### src/rtl/serial_pattern_gen.sv
// Serial pattern transmitter: loads a parallel word and shifts it out MSB-first,
// one bit per accepted cycle, for a programmable number of bits.
module serial_pattern_gen #(
    parameter int WIDTH = 64,
    parameter int LEN_W = 7
) (
    input  logic             clk,
    input  logic             rst,
    input  logic             start,
    input  logic [WIDTH-1:0] data,
    input  logic [LEN_W-1:0] len,
    input  logic             ready,
    output logic             x,
    output logic             valid,
    output logic             busy,
    output logic             done,
    output logic [1:0]       cs,
    output logic [1:0]       ns
);

    typedef enum logic [1:0] {
        IDLE  = 2'b00,
        SHIFT = 2'b01,
        DONE  = 2'b10,
        ILL   = 2'b11
    } state_t;

    localparam logic [LEN_W-1:0] WMAX = LEN_W'(WIDTH);

    state_t           cs_q, ns_d;
    logic [WIDTH-1:0] shreg_q, shreg_d;
    logic [LEN_W-1:0] cnt_q, cnt_d;
    logic [LEN_W-1:0] len_clamped;

    assign len_clamped = (len > WMAX) ? WMAX : len;

    always_comb begin
        ns_d    = cs_q;
        shreg_d = shreg_q;
        cnt_d   = cnt_q;
        case (cs_q)
            IDLE: begin
                if (start && (len != '0)) begin
                    shreg_d = data;
                    cnt_d   = len_clamped;
                    ns_d    = SHIFT;
                end
            end
            SHIFT: begin
                // cnt holds the bits still on or waiting for the line (1..WIDTH)
                if (ready) begin
                    shreg_d = {shreg_q[WIDTH-2:0], 1'b0};
                    cnt_d   = cnt_q - 1'b1;
                    if (cnt_q == LEN_W'(1))
                        ns_d = DONE;
                end
            end
            DONE:    ns_d = IDLE;
            default: ns_d = IDLE;
        endcase
    end

    always_ff @(posedge clk) begin
        if (!rst) begin
            cs_q    <= IDLE;
            shreg_q <= '0;
            cnt_q   <= '0;
        end else begin
            cs_q    <= ns_d;
            shreg_q <= shreg_d;
            cnt_q   <= cnt_d;
        end
    end

    // Gate the registered MSB so leftover bits of a short pattern never leak out.
    assign valid = (cs_q == SHIFT);
    assign x     = valid & shreg_q[WIDTH-1];
    assign busy  = (cs_q != IDLE);
    assign done  = (cs_q == DONE);
    assign cs    = cs_q;
    assign ns    = ns_d;

endmodule

### config.mk
export PLATFORM = ihp-sg13g2
export DESIGN_NAME = serial_pattern_gen
export DESIGN_NICKNAME = d
export VERILOG_FILES = /design/src/rtl/serial_pattern_gen.sv
export SDC_FILE = /design/constraint.sdc
export NUM_CORES = 1
export LEC_CHECK = 0
export ABC_CLOCK_PERIOD_IN_PS = 1000
export BUFFER_PORTS_ARGS = -buffer_cell sg13g2_buf_2
export CORE_ASPECT_RATIO = 1.4
export CORE_UTILIZATION = 51
export DETAILED_ROUTE_END_ITERATION = 12
export GPL_TIMING_DRIVEN = 0
export PLACE_DENSITY = 0.8
export SYNTH_ARGS = -nofsm -noshare
export SYNTH_HDL_FRONTEND = slang
export SYNTH_SLANG_ARGS = --single-unit
export TNS_END_PERCENT = 30
### constraint.sdc
create_clock -name clk -period 1 [get_ports clk]
set_input_delay 0.1 -clock clk [delete_from_list [all_inputs] [get_ports clk]]
set_output_delay 0.1 -clock clk [all_outputs]
set_load 0.05 [all_outputs]
==> impl_results.html, run 1 <==
<table>
<tr><th>Metric</th><th>Value</th></tr>
<tr><th colspan="2">STA</th></tr>
<tr><td>Final setup margin</td><td>-0.334 ns</td></tr>
<tr><td>Worst Tran Pin Value</td><td>0.232 ns</td></tr>
<tr><td>TNS Setup</td><td>-17.90 ns</td></tr>
<tr><td>Post-route fraction of the period consumed by the critical path</td><td>133%</td></tr>
<tr><td>RSZ-0062 raised after global routing</td><td>true</td></tr>
<tr><td>Endpoints failing hold</td><td>0</td></tr>
<tr><td>Final worst path period need</td><td>1.33 ns</td></tr>
<tr><td>Final setup viols</td><td>76</td></tr>
<tr><td>Clock Skew</td><td>0.0120 ns</td></tr>
<tr><td>Number of max-fanout violations in the final report</td><td>1</td></tr>
<tr><td>Final Max Tran Viols</td><td>0</td></tr>
<tr><td>Final-layout worst hold slack</td><td>0.0482 ns</td></tr>
<tr><td>Rel. slew slack</td><td>90.8%</td></tr>
<tr><td>Peak Freq</td><td>0.750 GHz</td></tr>
<tr><th colspan="2">Run</th></tr>
<tr><td>Number of max-cap violations</td><td>0</td></tr>
<tr><th colspan="2">Route</th></tr>
<tr><td>Count of routing violations after the opening detailed-route iteration</td><td>384</td></tr>
<tr><td>Total number of vias</td><td>4431</td></tr>
<tr><td>DRT antenna net count</td><td>0</td></tr>
<tr><td>Number of DRC violations after detailed routing</td><td>0</td></tr>
<tr><td>Post-route Metal2 wirelength</td><td>11.3 mm</td></tr>
<tr><td>Mean number of vias per cell</td><td>6.24</td></tr>
<tr><td>Total length of routed Metal4 wires</td><td>1.79 mm</td></tr>
<tr><td>Final WL</td><td>20.2 mm</td></tr>
<tr><td>Average wire per standard cell</td><td>28.4 um</td></tr>
<tr><td>Length of routed Metal3 wiring</td><td>7.04 mm</td></tr>
<tr><td>Initial DRT Pass Iterations</td><td>4</td></tr>
<tr><th colspan="2">Global routing</th></tr>
<tr><td>Global-route wire length before repair</td><td>30.1 mm</td></tr>
<tr><td>Metal2 Resource Use GR</td><td>32.4%</td></tr>
<tr><td>Metal3 usage</td><td>13.8%</td></tr>
<tr><td>Overflow left after global routing</td><td>0</td></tr>
<tr><td>Antenna violations before repair</td><td>0</td></tr>
<tr><td>Busiest metal layer after global routing</td><td>Metal2</td></tr>
<tr><td>Pin count of the biggest net entering global routing</td><td>17</td></tr>
<tr><td>Global-route usage over all layers</td><td>11.4%</td></tr>
<tr><td>Metal4 GRT Util</td><td>1.21%</td></tr>
<tr><td>Number of global-route vias before repair</td><td>4310</td></tr>
<tr><th colspan="2">Worst setup path</th></tr>
<tr><td>Reg2reg path depth</td><td>10</td></tr>
<tr><td>Arr. time, crit path</td><td>1.50 ns</td></tr>
<tr><td>Type of the setup path with the least slack</td><td>register to register</td></tr>
<tr><td>Largest fanout on the critical path</td><td>8</td></tr>
<tr><td>Reg-to-reg slack, setup</td><td>-0.33 ns</td></tr>
<tr><td>Critical Path Sink Type</td><td>register</td></tr>
<tr><td>Start point of the critical path</td><td>cs[0]</td></tr>
<tr><td>Endpoint of the lowest-slack register-to-register path</td><td>shreg_q[38]</td></tr>
<tr><td>CP Launch Type</td><td>register</td></tr>
<tr><td>End of the critical path</td><td>shreg_q[38]</td></tr>
<tr><td>Data required, critical path</td><td>1.17 ns</td></tr>
<tr><td>Critical R2R Launch</td><td>cs[0]</td></tr>
<tr><th colspan="2">Status</th></tr>
<tr><td>Failing checks</td><td>max-fanout violations, negative setup slack</td></tr>
<tr><td>Result of the run</td><td>complete, but fails checks</td></tr>
<tr><th colspan="2">Yosys</th></tr>
<tr><td>Syn_area_per_cell</td><td>16.3 um^2</td></tr>
<tr><td>Count of cell types in the netlist</td><td>29</td></tr>
<tr><td>Number of warnings printed during yosys synthesis</td><td>1</td></tr>
<tr><td>Cell count after synthesis</td><td>449</td></tr>
<tr><td>Count of state elements after synthesis</td><td>73</td></tr>
<tr><td>Sequential fraction of the synthesis area</td><td>48.8%</td></tr>
<tr><td>Area of the mapped netlist</td><td>0.00732 mm^2</td></tr>
<tr><th colspan="2">Layout</th></tr>
<tr><td>Most used cells in the layout excluding fill and tap cells</td><td>buf_2, tiehi, dfrbpq_1</td></tr>
<tr><td>Utilization of the core after routing</td><td>80.8%</td></tr>
<tr><td>Nets@finish</td><td>772</td></tr>
<tr><td>Antenna cells</td><td>0</td></tr>
<tr><td>Most common library cell in the layout ignoring fill and taps</td><td>buf_2</td></tr>
<tr><td>Fraction of final layout cells sized beyond drive strength 1</td><td>30.7%</td></tr>
<tr><td>Number of fillers in the final layout</td><td>508</td></tr>
<tr><td>Area added between synthesis and finish</td><td>55.7%</td></tr>
<tr><td>Cell Count, Final, Fillers Out</td><td>710</td></tr>
<tr><th colspan="2">Power and ir drop</th></tr>
<tr><td>Peak supply drop</td><td>6.69 mV</td></tr>
<tr><td>Pwr dens</td><td>862 mW/mm^2</td></tr>
<tr><td>Post-layout total power</td><td>9.83 mW</td></tr>
<tr><td>Static leakage</td><td>292 nW</td></tr>
<tr><th colspan="2">Die</th></tr>
<tr><td>Core area</td><td>0.0141 mm^2</td></tr>
<tr><td>Horizontal extent of the die</td><td>136 um</td></tr>
<tr><td>Number of well taps</td><td>0</td></tr>
<tr><td>Starting Density</td><td>51.9%</td></tr>
<tr><td>Y dimension of the die</td><td>177 um</td></tr>
<tr><td>Count of standard-cell rows</td><td>37</td></tr>
<tr><td>Number of ports placed on the die boundary</td><td>83</td></tr>
<tr><td>Die area</td><td>0.0241 mm^2</td></tr>
<tr><th colspan="2">Clocking</th></tr>
<tr><td>CTS tree</td><td>built</td></tr>
<tr><td>Clock transition at path regs</td><td>0.03 ns</td></tr>
<tr><td>Clk buf depth</td><td>2</td></tr>
<tr><td>Number of buffers inserted during clock tree synthesis</td><td>17</td></tr>
<tr><td>Clk sink count</td><td>73</td></tr>
<tr><td>Clock latency on the worst-skew pair</td><td>0.30 ns</td></tr>
<tr><td>Htree depth</td><td>4</td></tr>
<tr><td>Buffer cell driving the clock tree root</td><td>buf_8</td></tr>
<tr><th colspan="2">Placed design</th></tr>
<tr><td>Gp weighted congestion</td><td>0.507</td></tr>
<tr><td>Placed cells</td><td>645</td></tr>
<tr><td>HPWL Detailed</td><td>13.0 mm</td></tr>
<tr><td>Port-buffer cells</td><td>81</td></tr>
<tr><th colspan="2">Min path</th></tr>
<tr><td>Hold Path Origin</td><td>data[44]</td></tr>
<tr><td>Class of the tightest hold or removal check</td><td>input port to register</td></tr>
</table>
==> worst max-delay path, stage by stage (launching register included) <==
cell and delay (ns):
dfrbpq_2 0.20, nor2_2 0.09, and2_2 0.13, nand2_2 0.08, buf_4 0.10, buf_8 0.08, buf_16 0.07, buf_8 0.07
buf_4 0.09, a221oi_1 0.22, nor3_2 0.08
==> registers in the layout, indices dropped and copies added (netlist names) <==
name     flops
cs           2
shreg_q     64
cnt_q        7
==> per-layer routing <==
metal	vias up	part of all wire [%]
Metal5	-	0.035
Metal4	2	8.9
Metal3	274	35
Metal2	2032	56
Metal1	2123	-
==> cells in the mapped netlist <==
library cell | instances | area share [%]
a21o_1 | 1 | 0.17
a21oi_1 | 9 | 1.1
a221oi_1 | 64 | 13
a22oi_1 | 1 | 0.15
and2_1 | 70 | 8.7
buf_1 | 18 | 1.8
buf_2 | 16 | 2.0
buf_4 | 8 | 1.6
buf_8 | 6 | 1.9
dfrbpq_1 | 73 | 49
inv_1 | 6 | 0.45
inv_2 | 1 | 0.099
mux2_1 | 1 | 0.25
nand2_1 | 10 | 0.99
nand2_2 | 1 | 0.15
nand2b_1 | 2 | 0.25
nand2b_2 | 1 | 0.20
nand3_1 | 2 | 0.25
nand3b_1 | 2 | 0.35
nor2_1 | 67 | 6.6
nor2_2 | 1 | 0.15
nor2b_1 | 2 | 0.25
nor3_1 | 70 | 8.7
nor4_2 | 1 | 0.30
o21ai_1 | 11 | 1.4
or2_1 | 2 | 0.25
or3_1 | 1 | 0.17
or4_1 | 1 | 0.20
tiehi | 1 | 0.099
==> worst min-delay path by stage <==
stage                              to  slack [ns]  cells past startpoint
after floorplan                 cs[1]        0.19                      1
after global placement          cs[1]        0.28                      2
after detailed placement        cs[1]        0.28                      2
after CTS                 shreg_q[44]        0.04                      4
after global routing      shreg_q[44]        0.03                      4
final                     shreg_q[44]        0.05                      4
==> cell families (layout without fill, tap and decap cells) <==
group	count (synthesis)	after routing	share of synthesized area, %
AO/OA/AOI/OAI	86	86	15.5
multiplexers	1	1	0.248
AND/OR/NAND/NOR	233	233	27.5
flip-flops	73	73	48.8
buffers and inverters	55	244	7.83
other	1	73	0.0991
==> power by group <==
group | switching (mW) | total (mW) | internal, mW
logic | 0.819 | 1.79 | 0.970
clock network | 1.07 | 3.58 | 2.50
registers | 0.122 | 4.46 | 4.34
total | 2.02 | 9.83 | 7.81
==> metrics by stage <==
step	setup WS, ns	cell area [um^2]
after CTS	-0.311	11100
after detailed placement	-0.540	9120
final	-0.334	11400
after floorplan	-0.308	8070
after global routing	-0.371	11400
after global placement	-0.169	8810
==> timing repair <==
action / in CTS / in global routing
gates resized for setup: 129 / 33
hold buffers: 2 / 0
setup buffers: 27 / 10
pin swaps: 35 / 25
setup endpoints to repair: 76 / 78
endpoints found under the hold margin: 3 / 0
cloned: 0 / 0
==> final cells by class <==
type / count / area [um^2] / area share [%]
sequential: 73 / 3580 / 31.4
multi-input combinational: 320 / 3330 / 29.2
timing repair buffer: 159 / 2180 / 19.2
buffer: 46 / 882 / 7.74
clock buffer: 25 / 807 / 7.08
tie: 73 / 530 / 4.65
inverter: 7 / 43.5 / 0.382
clock inverter: 7 / 38.1 / 0.334
Power figures use the tool's default switching activity.
==> run 2, diff against run 1 <==
==> constraint.sdc (replaced) <==
create_clock -name clk -period 1 [get_ports clk]
set_input_delay 0.15 -clock clk [delete_from_list [all_inputs] [get_ports clk]]
set_output_delay 0.15 -clock clk [all_outputs]
set_load 0.05 [all_outputs]
==> run 2 against run 1 <==
  * The flow still finishes with violations (max-fanout violations, negative setup slack)
  * Worst setup slack got worse by 0.033 ns
  * Critical path depth down 3
  * Core utilization shrank 3.1 points
  * Critical path type is now register to primary output
  * Sequential power about the same
  * Sequential share of layout area up 1.3 points
  * Power shrank 2.0%
  * Largest cell class unchanged
  * Clock skew up 0.0022 ns
  * Die area unchanged
==> impl_results.html, run 2 (synthesis results as in run 1) <==
<table>
<tr><th>Metric</th><th>Value</th></tr>
<tr><th colspan="2">Route</th></tr>
<tr><td>Mean number of vias per cell</td><td>6.15</td></tr>
<tr><td>Number of DRC violations after detailed routing</td><td>0</td></tr>
<tr><td>Total number of vias</td><td>4310</td></tr>
<tr><td>Final WL</td><td>18.9 mm</td></tr>
<tr><td>Average wire per standard cell</td><td>27.0 um</td></tr>
<tr><td>Initial DRT Pass Iterations</td><td>7</td></tr>
<tr><td>DRT antenna net count</td><td>0</td></tr>
<tr><td>Count of routing violations after the opening detailed-route iteration</td><td>409</td></tr>
<tr><th colspan="2">Power and ir drop</th></tr>
<tr><td>Pwr dens</td><td>878 mW/mm^2</td></tr>
<tr><td>Power share of the combinational group</td><td>16.8%</td></tr>
<tr><td>Peak supply drop</td><td>10.3 mV</td></tr>
<tr><td>Power share of the sequential group</td><td>46.3%</td></tr>
<tr><td>Sw Pwr</td><td>1.93 mW</td></tr>
<tr><td>Internal Dissipation</td><td>7.70 mW</td></tr>
<tr><td>Sw Share</td><td>20.1%</td></tr>
<tr><td>Portion of total power attributed to the clock network</td><td>37.0%</td></tr>
<tr><td>Static leakage</td><td>305 nW</td></tr>
<tr><th colspan="2">Layout</th></tr>
<tr><td>Most used cells in the layout excluding fill and tap cells</td><td>buf_2, tiehi, dfrbpq_1</td></tr>
<tr><td>Most common library cell in the layout ignoring fill and taps</td><td>buf_2</td></tr>
<tr><td>Utilization of the core after routing</td><td>77.7%</td></tr>
<tr><td>Antenna cells</td><td>0</td></tr>
<tr><td>Max reg flops</td><td>64</td></tr>
<tr><td>Nets@finish</td><td>763</td></tr>
<tr><td>Register with the most flip-flops</td><td>shreg_q</td></tr>
<tr><td>Area added between synthesis and finish</td><td>49.7%</td></tr>
<tr><td>Fraction of final layout cells sized beyond drive strength 1</td><td>27.2%</td></tr>
<tr><th colspan="2">Worst setup path</th></tr>
<tr><td>Data required, critical path</td><td>0.85 ns</td></tr>
<tr><td>CP Launch Type</td><td>register</td></tr>
<tr><td>Largest fanout on the critical path</td><td>3</td></tr>
<tr><td>Most frequent cell on the critical path</td><td>buf_16</td></tr>
<tr><td>Largest stage delay, worst path</td><td>0.19 ns</td></tr>
<tr><td>Arr. time, crit path</td><td>1.22 ns</td></tr>
<tr><td>Worst path slowest cell</td><td>dfrbpq_2</td></tr>
<tr><td>Critical Path Sink Type</td><td>primary output</td></tr>
<tr><td>Type of the setup path with the least slack</td><td>register to primary output</td></tr>
<tr><td>Cell chain of the critical path</td><td>nand2b_2 -&gt; buf_8 -&gt; buf_16 -&gt; buf_16 -&gt; buf_16 -&gt; o21ai_1 -&gt; buf_4</td></tr>
<tr><th colspan="2">Die</th></tr>
<tr><td>Starting Density</td><td>51.9%</td></tr>
<tr><td>Core area</td><td>0.0141 mm^2</td></tr>
<tr><td>Count of standard-cell rows</td><td>37</td></tr>
<tr><td>Number of well taps</td><td>0</td></tr>
<tr><td>Die area</td><td>0.0241 mm^2</td></tr>
<tr><td>Horizontal extent of the die</td><td>136 um</td></tr>
<tr><td>Number of ports placed on the die boundary</td><td>83</td></tr>
<tr><td>Y dimension of the die</td><td>177 um</td></tr>
<tr><th colspan="2">Clocking</th></tr>
<tr><td>Htree depth</td><td>4</td></tr>
<tr><td>Number of buffers inserted during clock tree synthesis</td><td>17</td></tr>
<tr><td>CTS tree</td><td>built</td></tr>
<tr><td>Clock latency on the worst-skew pair</td><td>0.30 ns</td></tr>
<tr><td>Buffer cell driving the clock tree root</td><td>buf_8</td></tr>
<tr><td>Clock transition at path regs</td><td>0.03 ns</td></tr>
<tr><td>Clk sink count</td><td>73</td></tr>
<tr><td>Clk buf depth</td><td>2</td></tr>
<tr><th colspan="2">STA</th></tr>
<tr><td>Final worst path period need</td><td>1.37 ns</td></tr>
<tr><td>Worst Tran Pin Value</td><td>0.218 ns</td></tr>
<tr><td>Endpoints failing hold</td><td>0</td></tr>
<tr><td>Number of max-fanout violations in the final report</td><td>1</td></tr>
<tr><td>Post-route fraction of the period consumed by the critical path</td><td>137%</td></tr>
<tr><td>Peak Freq</td><td>0.732 GHz</td></tr>
<tr><td>Rel. slew slack</td><td>91.3%</td></tr>
<tr><td>Final setup viols</td><td>78</td></tr>
<tr><td>Final setup margin</td><td>-0.367 ns</td></tr>
<tr><td>Clock Skew</td><td>0.0142 ns</td></tr>
<tr><td>TNS Setup</td><td>-19.38 ns</td></tr>
<tr><td>Final Max Tran Viols</td><td>0</td></tr>
<tr><td>RSZ-0062 raised after global routing</td><td>true</td></tr>
<tr><th colspan="2">Global routing</th></tr>
<tr><td>Pin count of the biggest net entering global routing</td><td>17</td></tr>
<tr><td>Antenna violations before repair</td><td>0</td></tr>
<tr><td>Number of global-route vias before repair</td><td>4136</td></tr>
<tr><td>Overflow left after global routing</td><td>0</td></tr>
<tr><td>Global-route usage over all layers</td><td>10.6%</td></tr>
<tr><td>Global-route wire length before repair</td><td>28.2 mm</td></tr>
<tr><th colspan="2">Min path</th></tr>
<tr><td>Class of the tightest hold or removal check</td><td>input port to register</td></tr>
<tr><th colspan="2">Placed design</th></tr>
<tr><td>Placement Setup Slack</td><td>-0.590 ns</td></tr>
<tr><td>Port-buffer cells</td><td>81</td></tr>
<tr><td>Gp weighted congestion</td><td>0.507</td></tr>
<tr><td>HPWL Detailed</td><td>13.0 mm</td></tr>
<tr><th colspan="2">Run</th></tr>
<tr><td>Number of max-cap violations</td><td>0</td></tr>
<tr><th colspan="2">Status</th></tr>
<tr><td>Result of the run</td><td>complete, but fails checks</td></tr>
<tr><td>Failing checks</td><td>max-fanout violations, negative setup slack</td></tr>
</table>
## run 2: cell count changes in the layout (fill, tap and decap cells not counted), sizes merged
cell         before  now
buf             228  221
dlygate4sd3       2    0
## run 2: per-stage QoR
| step | area [um^2] | cells | total power, mW | hold WS (ns) |
|---|---|---|---|---|
| after detailed placement | 9120 | 645 | 5.69 | 0.292 |
| after CTS | 10800 | 695 | 9.52 | 0.0262 |
| after floorplan | 8070 | 521 | 5.30 | 0.237 |
| after global routing | 11000 | 701 | 9.93 | 0.0437 |
| final | 11000 | 701 | 9.63 | 0.0545 |
| after global placement | 8810 | 602 | 5.59 | 0.287 |
## run 2: power by group through the flow
stage | registers [mW] | logic, mW | clock network [mW]
CTS | 4.45 | 1.50 | 3.57
finish | 4.45 | 1.62 | 3.56
detailed placement | 4.48 | 1.22 | 0
global route | 4.47 | 1.74 | 3.72
global placement | 4.46 | 1.13 | 0
floorplan | 4.44 | 0.851 | 0
## run 2: area by class of cell
type / instances / area, um^2
tie: 73 / 530
multi-input combinational: 320 / 3240
fill: 552 / 3140
buffer: 46 / 833
timing repair buffer: 150 / 1870
clock inverter: 7 / 38.1
sequential: 73 / 3580
inverter: 7 / 50.8
clock buffer: 25 / 807
## run 2: worst max-delay path, delay by kind of cell (launching register included)
kind            cells  cell delay, ns
compound gates      1            0.14
simple gates        1            0.13
flops               1            0.19
buf+inv             5            0.48
## run 2: per-layer routing
layer / vias to the layer above / routed length (um) / share of wire [%] / global-route usage [%]
Metal5: - / 33 / 0.17 / 0
Metal4: 6 / 1360 / 7.2 / 0.435
Metal3: 222 / 6850 / 36 / 13.8
Metal2: 1984 / 10700 / 56 / 30.0
Metal1: 2098 / - / - / -
## run 2: worst paths after layout
check	from	end	slack, ns	cells after the start
hold / removal	rst	cs[0]	0.05	2
setup / recovery	cs[1]	ns[0]	-0.37	7
hold reg to reg	shreg_q[33]	shreg_q[33]	0.31	2
setup reg to reg	cs[1]	shreg_q[20]	-0.32	11
## run 2: repair_timing
item                                    CTS  global route
endpoints found under the setup margin   76            80
gates cloned                              0             0
hold buffers                              0             0
gates resized for setup                 106            17
hold endpoints to repair                  0             0
pin swaps                                36             6
setup buffers                            20             8
